==> src/rtl/mmult_result_collector.sv <==
// mmult_result_collector: runs one mmult column pass, buffers m results, then streams them out in row order; define RESULT_CLAMP_EN to saturate captured words at CLAMP_MAX
module mmult_result_collector #(
  parameter int width = 8,
  parameter int m = 64,
  parameter int n = 8,
  parameter logic [width-1:0] CLAMP_MAX = 8'hFF
) (
  input  logic             clk,
  input  logic             reset,
  input  logic             start,
  output logic             busy,
  output logic             done,
  output logic             spurious_err,
  output logic             mmult_start,
  input  logic             mmult_particular_datapoint_done,
  input  logic [width-1:0] mmult_results,
  output logic [width-1:0] out_data,
  output logic             out_valid,
  input  logic             out_ready,
  output logic             out_last
);
  localparam int cw = $clog2(m) + 1;
  localparam int aw = m > 1 ? $clog2(m) : 1;
  localparam logic [cw-1:0] m_c = cw'(m);
  localparam logic [cw-1:0] last_c = cw'(m - 1);
  typedef enum logic [2:0] {IDLE, LAUNCH, COLLECT, DRAIN, DONE} state_t;
  state_t state;
  logic [width-1:0] mem [m];
  logic [width-1:0] wr_data;
  logic [cw-1:0] row_cnt, rd_ptr, rd_nxt;
  logic dd_prev, cap, wr_en, unused_cfg;
  assign cap = mmult_particular_datapoint_done & ~dd_prev;
  assign wr_en = cap && state == COLLECT && row_cnt != m_c;
  assign rd_nxt = rd_ptr + cw'(1);
  assign unused_cfg = ^{CLAMP_MAX, n[0]};
`ifdef RESULT_CLAMP_EN
  assign wr_data = mmult_results > CLAMP_MAX ? CLAMP_MAX : mmult_results;
`else
  assign wr_data = mmult_results;
`endif
  // result buffer, written on each qualified datapoint_done rising edge
  always_ff @(posedge clk) if (wr_en) mem[row_cnt[aw-1:0]] <= wr_data;
  // pass sequencer: launch, collect m results, drain with backpressure, signal completion
  always_ff @(posedge clk) begin
    if (reset) begin
      state <= IDLE;
      busy <= 1'b0;
      done <= 1'b0;
      spurious_err <= 1'b0;
      mmult_start <= 1'b0;
      out_valid <= 1'b0;
      out_last <= 1'b0;
      out_data <= '0;
      row_cnt <= '0;
      rd_ptr <= '0;
      dd_prev <= 1'b0;
    end else begin
      dd_prev <= mmult_particular_datapoint_done;
      mmult_start <= 1'b0;
      done <= 1'b0;
      if (cap && (state != COLLECT || row_cnt == m_c)) spurious_err <= 1'b1;
      case (state)
        IDLE: if (start) begin
          state <= LAUNCH;
          busy <= 1'b1;
          mmult_start <= 1'b1;
          row_cnt <= '0;
          rd_ptr <= '0;
          spurious_err <= 1'b0;
        end
        LAUNCH: state <= COLLECT;
        COLLECT: if (wr_en) begin
          row_cnt <= row_cnt + cw'(1);
          if (row_cnt == last_c) begin
            state <= DRAIN;
            out_data <= m == 1 ? wr_data : mem[0];
            out_valid <= 1'b1;
            out_last <= m == 1;
          end
        end
        DRAIN: if (out_valid && out_ready) begin
          if (out_last) begin
            out_valid <= 1'b0;
            out_last <= 1'b0;
            done <= 1'b1;
            state <= DONE;
          end else begin
            rd_ptr <= rd_nxt;
            out_data <= mem[rd_nxt[aw-1:0]];
            out_last <= rd_nxt == last_c;
          end
        end
        DONE: begin
          state <= IDLE;
          busy <= 1'b0;
        end
        default: state <= IDLE;
      endcase
    end
  end
endmodule

==> config.mk <==
export PLATFORM = asap7
export DESIGN_NAME = mmult_result_collector
export DESIGN_NICKNAME = d
export VERILOG_FILES = /design/src/rtl/mmult_result_collector.sv
export SDC_FILE = /design/constraint.sdc
export NUM_CORES = 1
export LEC_CHECK = 0
export BUFFER_PORTS_ARGS = -buffer_cell BUFx2_ASAP7_75t_R
export CORE_UTILIZATION = 45
export CORNER = BC
export CTS_CLUSTER_SIZE = 28
export DETAILED_ROUTE_END_ITERATION = 10
export HOLD_SLACK_MARGIN = 12.0
export SLEW_MARGIN = 10
export SYNTH_ARGS = -nofsm -noshare
export SYNTH_HDL_FRONTEND = slang
export SYNTH_SLANG_ARGS = --single-unit
==> constraint.sdc <==
# times in ps, capacitances in fF
create_clock -name clk -period 490 [get_ports clk]
set_input_delay 0 -clock clk [delete_from_list [all_inputs] [get_ports clk]]
set_output_delay 0 -clock clk [all_outputs]
set_load 10 [all_outputs]
==> results of run 1 <==
metal layers:
metal | vias to the layer above | global-route usage (%) | share of wire, %
M4 | 144 | 2.07 | 8.9
M1 | 9720 | - | -
M3 | 1563 | 23.4 | 48
M5 | 10 | 1.47 | 2.1
M2 | 14712 | 27.8 | 40
M7 | - | 0 | 0
M6 | 6 | 0 | 0.011
layout by cell type, fill, tap and decap left out, types with 3 or more instances in the layout:
| cell type | Yosys | layout |
|---|---|---|
| OAI22x1 | 16 | 16 |
| AO21x1 | 336 | 336 |
| BUFx12 | 0 | 5 |
| BUFx2 | 223 | 99 |
| OR2x2 | 46 | 46 |
| AO221x1 | 57 | 57 |
| OA222x2 | 12 | 12 |
| OAI21x1 | 24 | 24 |
| AND4x1 | 11 | 11 |
| NAND2x1 | 406 | 406 |
| AO222x2 | 6 | 6 |
| BUFx4f | 0 | 4 |
| AOI211x1 | 7 | 7 |
| OR3x1 | 73 | 73 |
| OA211x2 | 145 | 145 |
| XNOR2x2 | 5 | 5 |
| BUFx6f | 20 | 4 |
| AO211x2 | 3 | 3 |
| AND2x2 | 77 | 77 |
| BUFx8 | 0 | 3 |
| DFFHQNx1 | 544 | 542 |
| OA21x2 | 288 | 288 |
| NOR2x1 | 273 | 273 |
| AND3x1 | 70 | 70 |
| AND5x1 | 3 | 3 |
| BUFx16f | 0 | 27 |
| INVx1 | 248 | 246 |
| AOI21x1 | 15 | 15 |
| OR5x1 | 7 | 7 |
| AO32x1 | 4 | 4 |
| OR4x1 | 20 | 20 |
| BUFx3 | 6 | 17 |
| INVx3 | 0 | 7 |
stage by stage:
step | total power (W) | hold WS, ps | area, µm² | cells | setup slack, ps
2_1_floorplan | 0.00219 | -0.538 | 380 | 2975 | 220
3_3_place_gp | 0.00226 | 18.0 | 368 | 3025 | 125
3_5_place_dp | 0.00226 | 17.7 | 368 | 3025 | 126
4_1_cts | 0.00349 | 12.4 | 385 | 3147 | 120
5_1_grt | 0.00355 | 14.9 | 385 | 3148 | 106
6_report | 0.00349 | 15.3 | 385 | 3148 | 110
report_power, final:
| part | total, W | internal, W | switching, W |
|---|---|---|---|
| combinational | 0.000465 | 0.000207 | 0.000258 |
| clock | 0.00127 | 0.000655 | 0.000612 |
| sequential | 0.00175 | 0.00172 | 0.0000314 |
| total | 0.00349 | 0.00259 | 0.000901 |
how the worst min path moves through the flow:
stage | from | endpoint | slack, ps | cells past startpoint
final | mmult_results[1] | mem[1][1]$_DFFE_PP_ | 15 | 5
after global routing | mmult_results[5] | mem[3][5]$_DFFE_PP_ | 15 | 6
after CTS | mmult_results[3] | mem[5][3]$_DFFE_PP_ | 12 | 7
after detailed placement | start | mmult_start$_SDFF_PP0_ | 18 | 2
after global placement | start | mmult_start$_SDFF_PP0_ | 18 | 2
after floorplan | start | mmult_start$_SDFF_PP0_ | -0.5 | 1
area by class of cell:
cell class                 count  area (µm²)
tap                          268        7.81
sequential                   544         159
clock inverter                10       0.846
multi-input combinational   1918         187
timing repair buffer         117        9.32
fill                        4090         452
clock buffer                  43        11.2
inverter                     248        10.9
timing repair:
action,CTS,global route
hold endpoints to repair,255,0
hold buffers,69,0
setup endpoints to repair,0,0
logic make-up after synthesis:
kind of cell / Yosys count / synth area share, %
AO/OA/AOI/OAI: 919 / 25.7
AND/OR/NAND/NOR: 993 / 23.2
buffers and inverters: 513 / 9.15
XOR/XNOR: 6 / 0.253
flip-flops: 544 / 41.8
registers in the layout (all words and copies together) (netlist names):
signal,flops
done,1
out_valid,1
mem,512
mmult_start,1
busy,1
row_cnt,7
spurious_err,1
state,3
dd_prev,1
out_last,1
rd_ptr,7
out_data,8
worst max-delay path, delay by kind of cell, from the launching register on:
family / cells / cell delay (ps)
buffers and inverters: 3 / 118
AND/OR/NAND/NOR: 3 / 57
AO/OA/AOI/OAI: 3 / 81
flip-flops: 1 / 83
==> qor.yml, run 1 <==
rows: 107
drt_drc_violations_left: 0
hp-class: "primary input to flip-flop"
grt_pass1_vias: 22086
synthCells: 2975
dr.pass1.iters: 4
reg2reg_depth: 9
r2r_slack_ps: 110
crit_path_top_delay_cell: "DFFHQNx3"
endpoint_kind: "flip-flop"
clock.fmax_ghz: 2.63
crit_chain: "INVx2 > BUFx6f > BUFx3 > OA211x2 > OR3x1 > OA211x2 > OR3x1 > AND3x1 > OA21x2"
grt_max_degree: 137
drv_slew: 0
tightestPinTransition_ps: 260
initial_utilization_pct: 45.3
layout-drive-gt1-share_pct: 26.6
ys_top_cells_by_count: "DFFHQNx1 (544), NAND2x1 (406), AO21x1 (336)"
ioPinCount: 27
crit_path_start: "rd_ptr[0]$_SDFFE_PP0P_"
chipWidth_um: 31.1
startpoint_type: "flip-flop"
cts.sinks: 544
worstPathArrival_ps: 455
grt_pass1_wl_um: 13600
ys_seq_elements: 544
wl_m2_um: 3800
gr-total-overflow: 0
max_stage_delay_ps: 83
cts_tree: "done"
gp_congestion: 0.613
wl_per_cell_um: 2.98
setup_violations: 0
synthTopCellsByArea: "DFFHQNx1 (42%), NAND2x1 (9.3%), AO21x1 (7.7%)"
ir_drop_v: 0.00419
die_y_um: 31.1
syn2layout_area_growth_pct: 1.42
drt_iter0_markers: 678
numCtsBuffers: 29
period_needed_ps: 380
track_usage_pct: 11.3
wl_m4_um: 837
yosysTopAreaCell: "DFFHQNx1"
p_per_area_mw_per_mm2: 9050
status: "finished, final reports clean"
drt-total-wl_um: 9380
fin_nets: 2871
synth.most_common_cell: "DFFHQNx1"
synth_top_area_share_pct: 41.8
vias_per_cell: 8.31
synth-async-reset-ratio_pct: 0
cts_max_level: 1
fin_skew_ps: 12.1
clock_latency_ps: 82
postCtsSetupRepairBufs: 0
critPathRequiredTime_ps: 565
leakage_nw: 270
ctsResizeCount: 0
core_area_um2: 838
ys_types: 38
cap_violations: 0
synth_flop_cell: "DFFHQNx1"
cts.path.max_buffers: 3
setup-tns-final_ps: 0
detail-route-antenna-nets: 0
die-area_um2: 964
path_max_fanout: 43
ctsRootBufferMaster: "BUFx8"
slew_headroom_pct: 18.8
diodes: 0
place_hpwl_um: 5910
via_count: 26155
synth_area_um2: 380
fin_crit_sh_pct: 77.6
final_hold_viol_count: 0
synth_area_per_cell_um2: 0.128
crit_type: "flip-flop to flip-flop"
port_buffers: 26
r2r-end: "out_data[6]$_SDFFE_PP0P_"
synth.yosys.seq_area_share_pct: 41.8
yosys_warnings: 1
fin_util_pct: 46.0
m3_length_um: 4550
synth.net_count: 2988
r2r_start: "rd_ptr[0]$_SDFFE_PP0P_"
rsz0062_at_grt: "no"
path_clk_slew_ps: 15
endpoint: "out_data[6]$_SDFFE_PP0P_"
(Power assumes the default switching activity.)
==> run 2: changes to the inputs <==
- clock period: 490 -> 380 ps (I/O delays scaled with it)
==> run 2 against run 1 <==
Power is 29% higher. Die area stayed put. Cell area is 0.13% higher. Clock power is 30% higher. Critical path depth is 2 lower. Sequential share of layout area is 0.054 points lower. Wire length is 2.1% lower. Final cell count stayed put. First-iteration DRC count is 4.4% higher. Non-clock buffer count is 1 higher. Global-route usage is 0.19 points lower.
==> qor.yml, run 2 (synthesis results as in run 1) <==
status: "finished, final reports clean"
grt_pass1_wl_um: 13400
cp_top_family: "compound AO/OA/AOI/OAI gates"
layout-drive-gt1-share_pct: 26.6
final_cell_mix: "DFFHQNx1 (542), NAND2x1 (406), AO21x1 (336)"
crit_chain: "BUFx6f > OA211x2 > OR3x1 > OA211x2 > OR3x1 > AND3x1 > OA21x2"
final_common_cell: "DFFHQNx1"
wl_per_cell_um: 2.92
ctsRootBufferMaster: "BUFx8"
cap_violations: 0
max_stage_delay_ps: 69
port_buffers: 26
place_hpwl_um: 5800
via_count: 25754
cts_tree: "done"
critPathRequiredTime_ps: 454
m2_usage_pct: 27.2
fin_nets: 2872
drt-total-wl_um: 9180
endpoint_kind: "flip-flop"
die_y_um: 31.1
crit_buf_inv: 1
gr-total-overflow: 0
hp-class: "primary input to flip-flop"
syn2layout_area_growth_pct: 1.55
setup-tns-final_ps: 0
track_usage_pct: 11.1
crit_type: "flip-flop to flip-flop"
setup_violations: 0
slew_headroom_pct: 15.6
period_needed_ps: 354
path_max_fanout: 78
dpl.cell_count: 3044
leakage_nw: 271
cts.path.max_buffers: 3
gp_congestion: 0.606
rows: 107
cts_max_level: 1
largest_reg_flops: 512
cts.sinks: 544
drv_slew: 0
path_clk_slew_ps: 14
drt_drc_violations_left: 0
grt-busiest-layer: "M2"
numCtsBuffers: 29
initial_utilization_pct: 45.3
tightestPinTransition_ps: 270
p_per_area_mw_per_mm2: 11700
rsz0062_at_grt: "no"
fin_cells: 3148
crit_path_top_delay_cell: "DFFHQNx3"
num-fill-cells: 4119
startpoint_type: "flip-flop"
core_area_um2: 838
chipWidth_um: 31.1
dr.pass1.iters: 4
vias_per_cell: 8.18
clock.fmax_ghz: 2.83
gr-usage-m3_pct: 22.7
diodes: 0
clock_latency_ps: 83
dpl-instance-area_um2: 370
ir_drop_v: 0.00608
detail-route-antenna-nets: 0
final_hold_viol_count: 0
grt_pass1_vias: 22278
ioPinCount: 27
fin_skew_ps: 12.2
die-area_um2: 964
postLayoutCellArea_um2: 386
grt_max_degree: 79
worstPathArrival_ps: 428
fin_crit_sh_pct: 93.1
drt_iter0_markers: 708
grt_use_m4_pct: 2.14
-- run 2: changes by cell type in the layout (fill, tap and decap cells not counted), sizes merged --
cell  change
BUF       +4
INV       -4
-- run 2: power breakdown --
group / internal [W] / total [W] / switching, W / leakage [nW]
clock network: 0.000880 / 0.00165 / 0.000767 / 12.0
logic: 0.000268 / 0.000605 / 0.000336 / 189
registers: 0.00222 / 0.00226 / 0.0000368 / 70.2
-- run 2: area by class of cell --
cell class              instances  area, µm²  share of cell area, %
multi-input cells            1918        187                   48.3
flip-flops and latches        544        159                   41.1
clock buffers                  46       11.8                   3.06
inverters                     248       10.9                   2.82
repair buffers                118       9.59                   2.49
well taps                     268       7.81                   2.03
clock inverters                 6      0.496                  0.128
-- run 2: path summary, 6_finish.rpt --
kind | endpoint | cells after the start | slack, ps | startpoint
worst min-delay path | mem[63][7]$_DFFE_PP_ | 3 | 14 | mmult_results[7]
worst max register to register | out_data[6]$_SDFFE_PP0P_ | 7 | 26 | rd_ptr[1]$_SDFFE_PP0P_
worst max-delay path | out_data[6]$_SDFFE_PP0P_ | 7 | 26 | rd_ptr[1]$_SDFFE_PP0P_
worst min register to register | mem[3][0]$_DFFE_PP_ | 1 | 40 | mem[3][0]$_DFFE_PP_
-- run 2: routing by layer --
metal	routed length, µm	vias to the layer above
M4	843	123
M5	221	2
M1	-	9721
M6	1	0
M2	3710	14439
M7	0	-
M3	4410	1469
-- run 2: worst reg2reg max path, stage by stage (launching register included) --
cell      delay [ps]
DFFHQNx3          69
BUFx6f            27
OA211x2          148
OR3x1             27
OA211x2           29
OR3x1             21
AND3x1            15
OA21x2            17
-- run 2: through the flow --
stage	power, W	hold slack [ps]	util (%)	setup slack [ps]
5_1_grt	0.00460	13.5	46.1	44.3
3_3_place_gp	0.00292	21.0	44.1	55.9
3_5_place_dp	0.00292	21.4	44.1	52.8
6_report	0.00451	13.6	46.1	26.1
4_1_cts	0.00452	12.3	46.1	55.0
2_1_floorplan	0.00283	-0.538	-	110
-- run 2: what timing repair did --
item,CTS,global route
setup buffers,0,0
hold endpoints to repair,214,0
gates resized for setup,0,0
hold buffers,52,0
==> run 3: changes to the inputs <==
- GPL_TIMING_DRIVEN: not set -> 0
- SETUP_SLACK_MARGIN: not set -> 2.0
==> run 3 against run 2 <==
Power is 1.9% higher. Critical endpoint is now out_data[2]$_SDFFE_PP0P_. Sequential cell count did not move. Clock power is essentially flat. Clock-buffer cell count shrank 2. Hold slack got worse by 1.2 ps. Sequential power is essentially flat. Largest power group unchanged.
==> qor.yml, run 3 (synthesis results as in run 1) <==
grt_pass1_wl_um: 17200
crit_type: "flip-flop to flip-flop"
gp_congestion: 0.660
place_hpwl_um: 8920
critPathRequiredTime_ps: 459
fin_skew_ps: 10.0
fin_nets: 3121
drt_drc_violations_left: 0
r2r_slack_ps: 42
drv_slew: 0
final_hold_viol_count: 0
detail-route-antenna-nets: 0
slew_headroom_pct: 68.7
die_y_um: 31.1
hold_depth: 7
vias_per_cell: 8.69
clock.fmax_ghz: 2.96
ctsResizeCount: 0
setup_violations: 0
grt_pass1_vias: 24728
hp-class: "primary input to flip-flop"
layout-drive-gt1-share_pct: 32.4
crit_chain: "INVx1 > BUFx2 > NAND2x1 > BUFx2 > OA222x2 > AOI211x1 > OR4x1 > AND3x1 > OA211x2"
cap_violations: 0
cts_tree: "done"
drt_iter0_markers: 736
status: "finished, final reports clean"
dr.pass1.iters: 4
fin_crit_sh_pct: 88.9
drt-total-wl_um: 12700
rsz0062_at_grt: "no"
p_int_w: 0.00338
initial_utilization_pct: 45.3
path_max_fanout: 10
wl_per_cell_um: 3.74
combPwrFrac_pct: 14.6
numCtsBuffers: 29
final_common_cell: "DFFHQNx1"
critical_path.most_common_cell: "BUFx2"
r2r_start: "rd_ptr[0]$_SDFFE_PP0P_"
final_cell_mix: "DFFHQNx1 (544), NAND2x1 (406), AO21x1 (336)"
p_per_area_mw_per_mm2: 11300
worstPathArrival_ps: 417
endpoint_kind: "flip-flop"
path_clk_slew_ps: 24
p_clk_share_pct: 36.5
track_usage_pct: 15.3
ctsRootBufferMaster: "BUFx8"
p_sw_share_pct: 26.5
core_area_um2: 838
setup-tns-final_ps: 0
port_buffers: 17
via_count: 29544
max_stage_delay_ps: 53
ir_drop_v: 0.00547
crit_path_top_delay_cell: "DFFHQNx1"
cts.path.max_buffers: 3
cts-hold-fix-buffers: 85
crit_buf_inv: 3
period_needed_ps: 338
grt_max_degree: 26
leakage_nw: 301
postCtsSetupRepairBufs: 0
power_frac_seq_pct: 48.9
tightestPinTransition_ps: 100
cts.sinks: 544
reg2reg_depth: 9
hold_start: "mmult_results[6]"
p_sw_w: 0.00122
finalPower_w: 0.00460
gr-total-overflow: 0
min_to: "mem[3][6]$_DFFE_PP_"
chipWidth_um: 31.1
ioPinCount: 27
m3_length_um: 5910
rows: 107
clock_latency_ps: 81
die-area_um2: 964
cts_max_level: 1
wl_m4_um: 1720
syn2layout_area_growth_pct: 7.33
largest_reg_flops: 512
diodes: 0
wl_m2_um: 4600
r2r-end: "out_data[2]$_SDFFE_PP0P_"
cp_top_family: "buffers and inverters"
startpoint_type: "flip-flop"
run 3: final cells by class:
type | count | area [µm²]
Timing Repair Buffer | 102 | 7.44
Sequential cell | 544 | 159
Fill cell | 4265 | 430
Tap cell | 268 | 7.81
Clock inverter | 9 | 1.08
Inverter | 248 | 10.8
Clock buffer | 44 | 11.5
Multi-Input combinational cell | 1918 | 187
Buffer | 265 | 23.9
run 3: worst max path at each step:
stage	start	to	cells past startpoint
detailed placement	rd_ptr[1]$_SDFFE_PP0P_	out_data[2]$_SDFFE_PP0P_	9
finish	rd_ptr[0]$_SDFFE_PP0P_	out_data[2]$_SDFFE_PP0P_	9
global placement	rd_ptr[1]$_SDFFE_PP0P_	out_data[2]$_SDFFE_PP0P_	9
global route	rd_ptr[0]$_SDFFE_PP0P_	out_data[2]$_SDFFE_PP0P_	9
floorplan	row_cnt[2]$_SDFFE_PP0P_	mem[47][5]$_DFFE_PP_	12
CTS	rd_ptr[3]$_SDFFE_PP0P_	out_data[3]$_SDFFE_PP0P_	7
run 3: stage by stage:
step	worst slack, ps	std cells	hold WS, ps	area [µm²]	util [%]
final	42.3	3398	12.3	408	48.7
after global placement	53.2	3260	16.5	389	46.4
after floorplan	110	2975	-0.538	380	-
after detailed placement	53.5	3260	16.6	389	46.4
after CTS	59.3	3398	12.7	408	48.7
after global routing	44.1	3398	15.1	408	48.7
run 3: tightest hold or removal path: cells and delay by family:
kind            cells  cell delay [ps]
simple gates        1               16
compound gates      1               12
buf+inv             5               73
run 3: layer usage:
layer	part of all wire [%]	vias up	GRT usage, %
M6	0.13	2	0
M2	36	16462	35.6
M3	46	2558	30.4
M1	-	10220	-
M5	3.6	12	3.34
M7	0.0079	-	0
M4	14	290	5.19
run 3: power by group through the flow:
stage	Clock, W	Sequential (W)	Combinational (W)
global placement	0	0.00233	0.000635
global route	0.00174	0.00225	0.000680
floorplan	0	0.00233	0.000503
finish	0.00168	0.00225	0.000669
CTS	0.00168	0.00225	0.000655
detailed placement	0	0.00233	0.000636
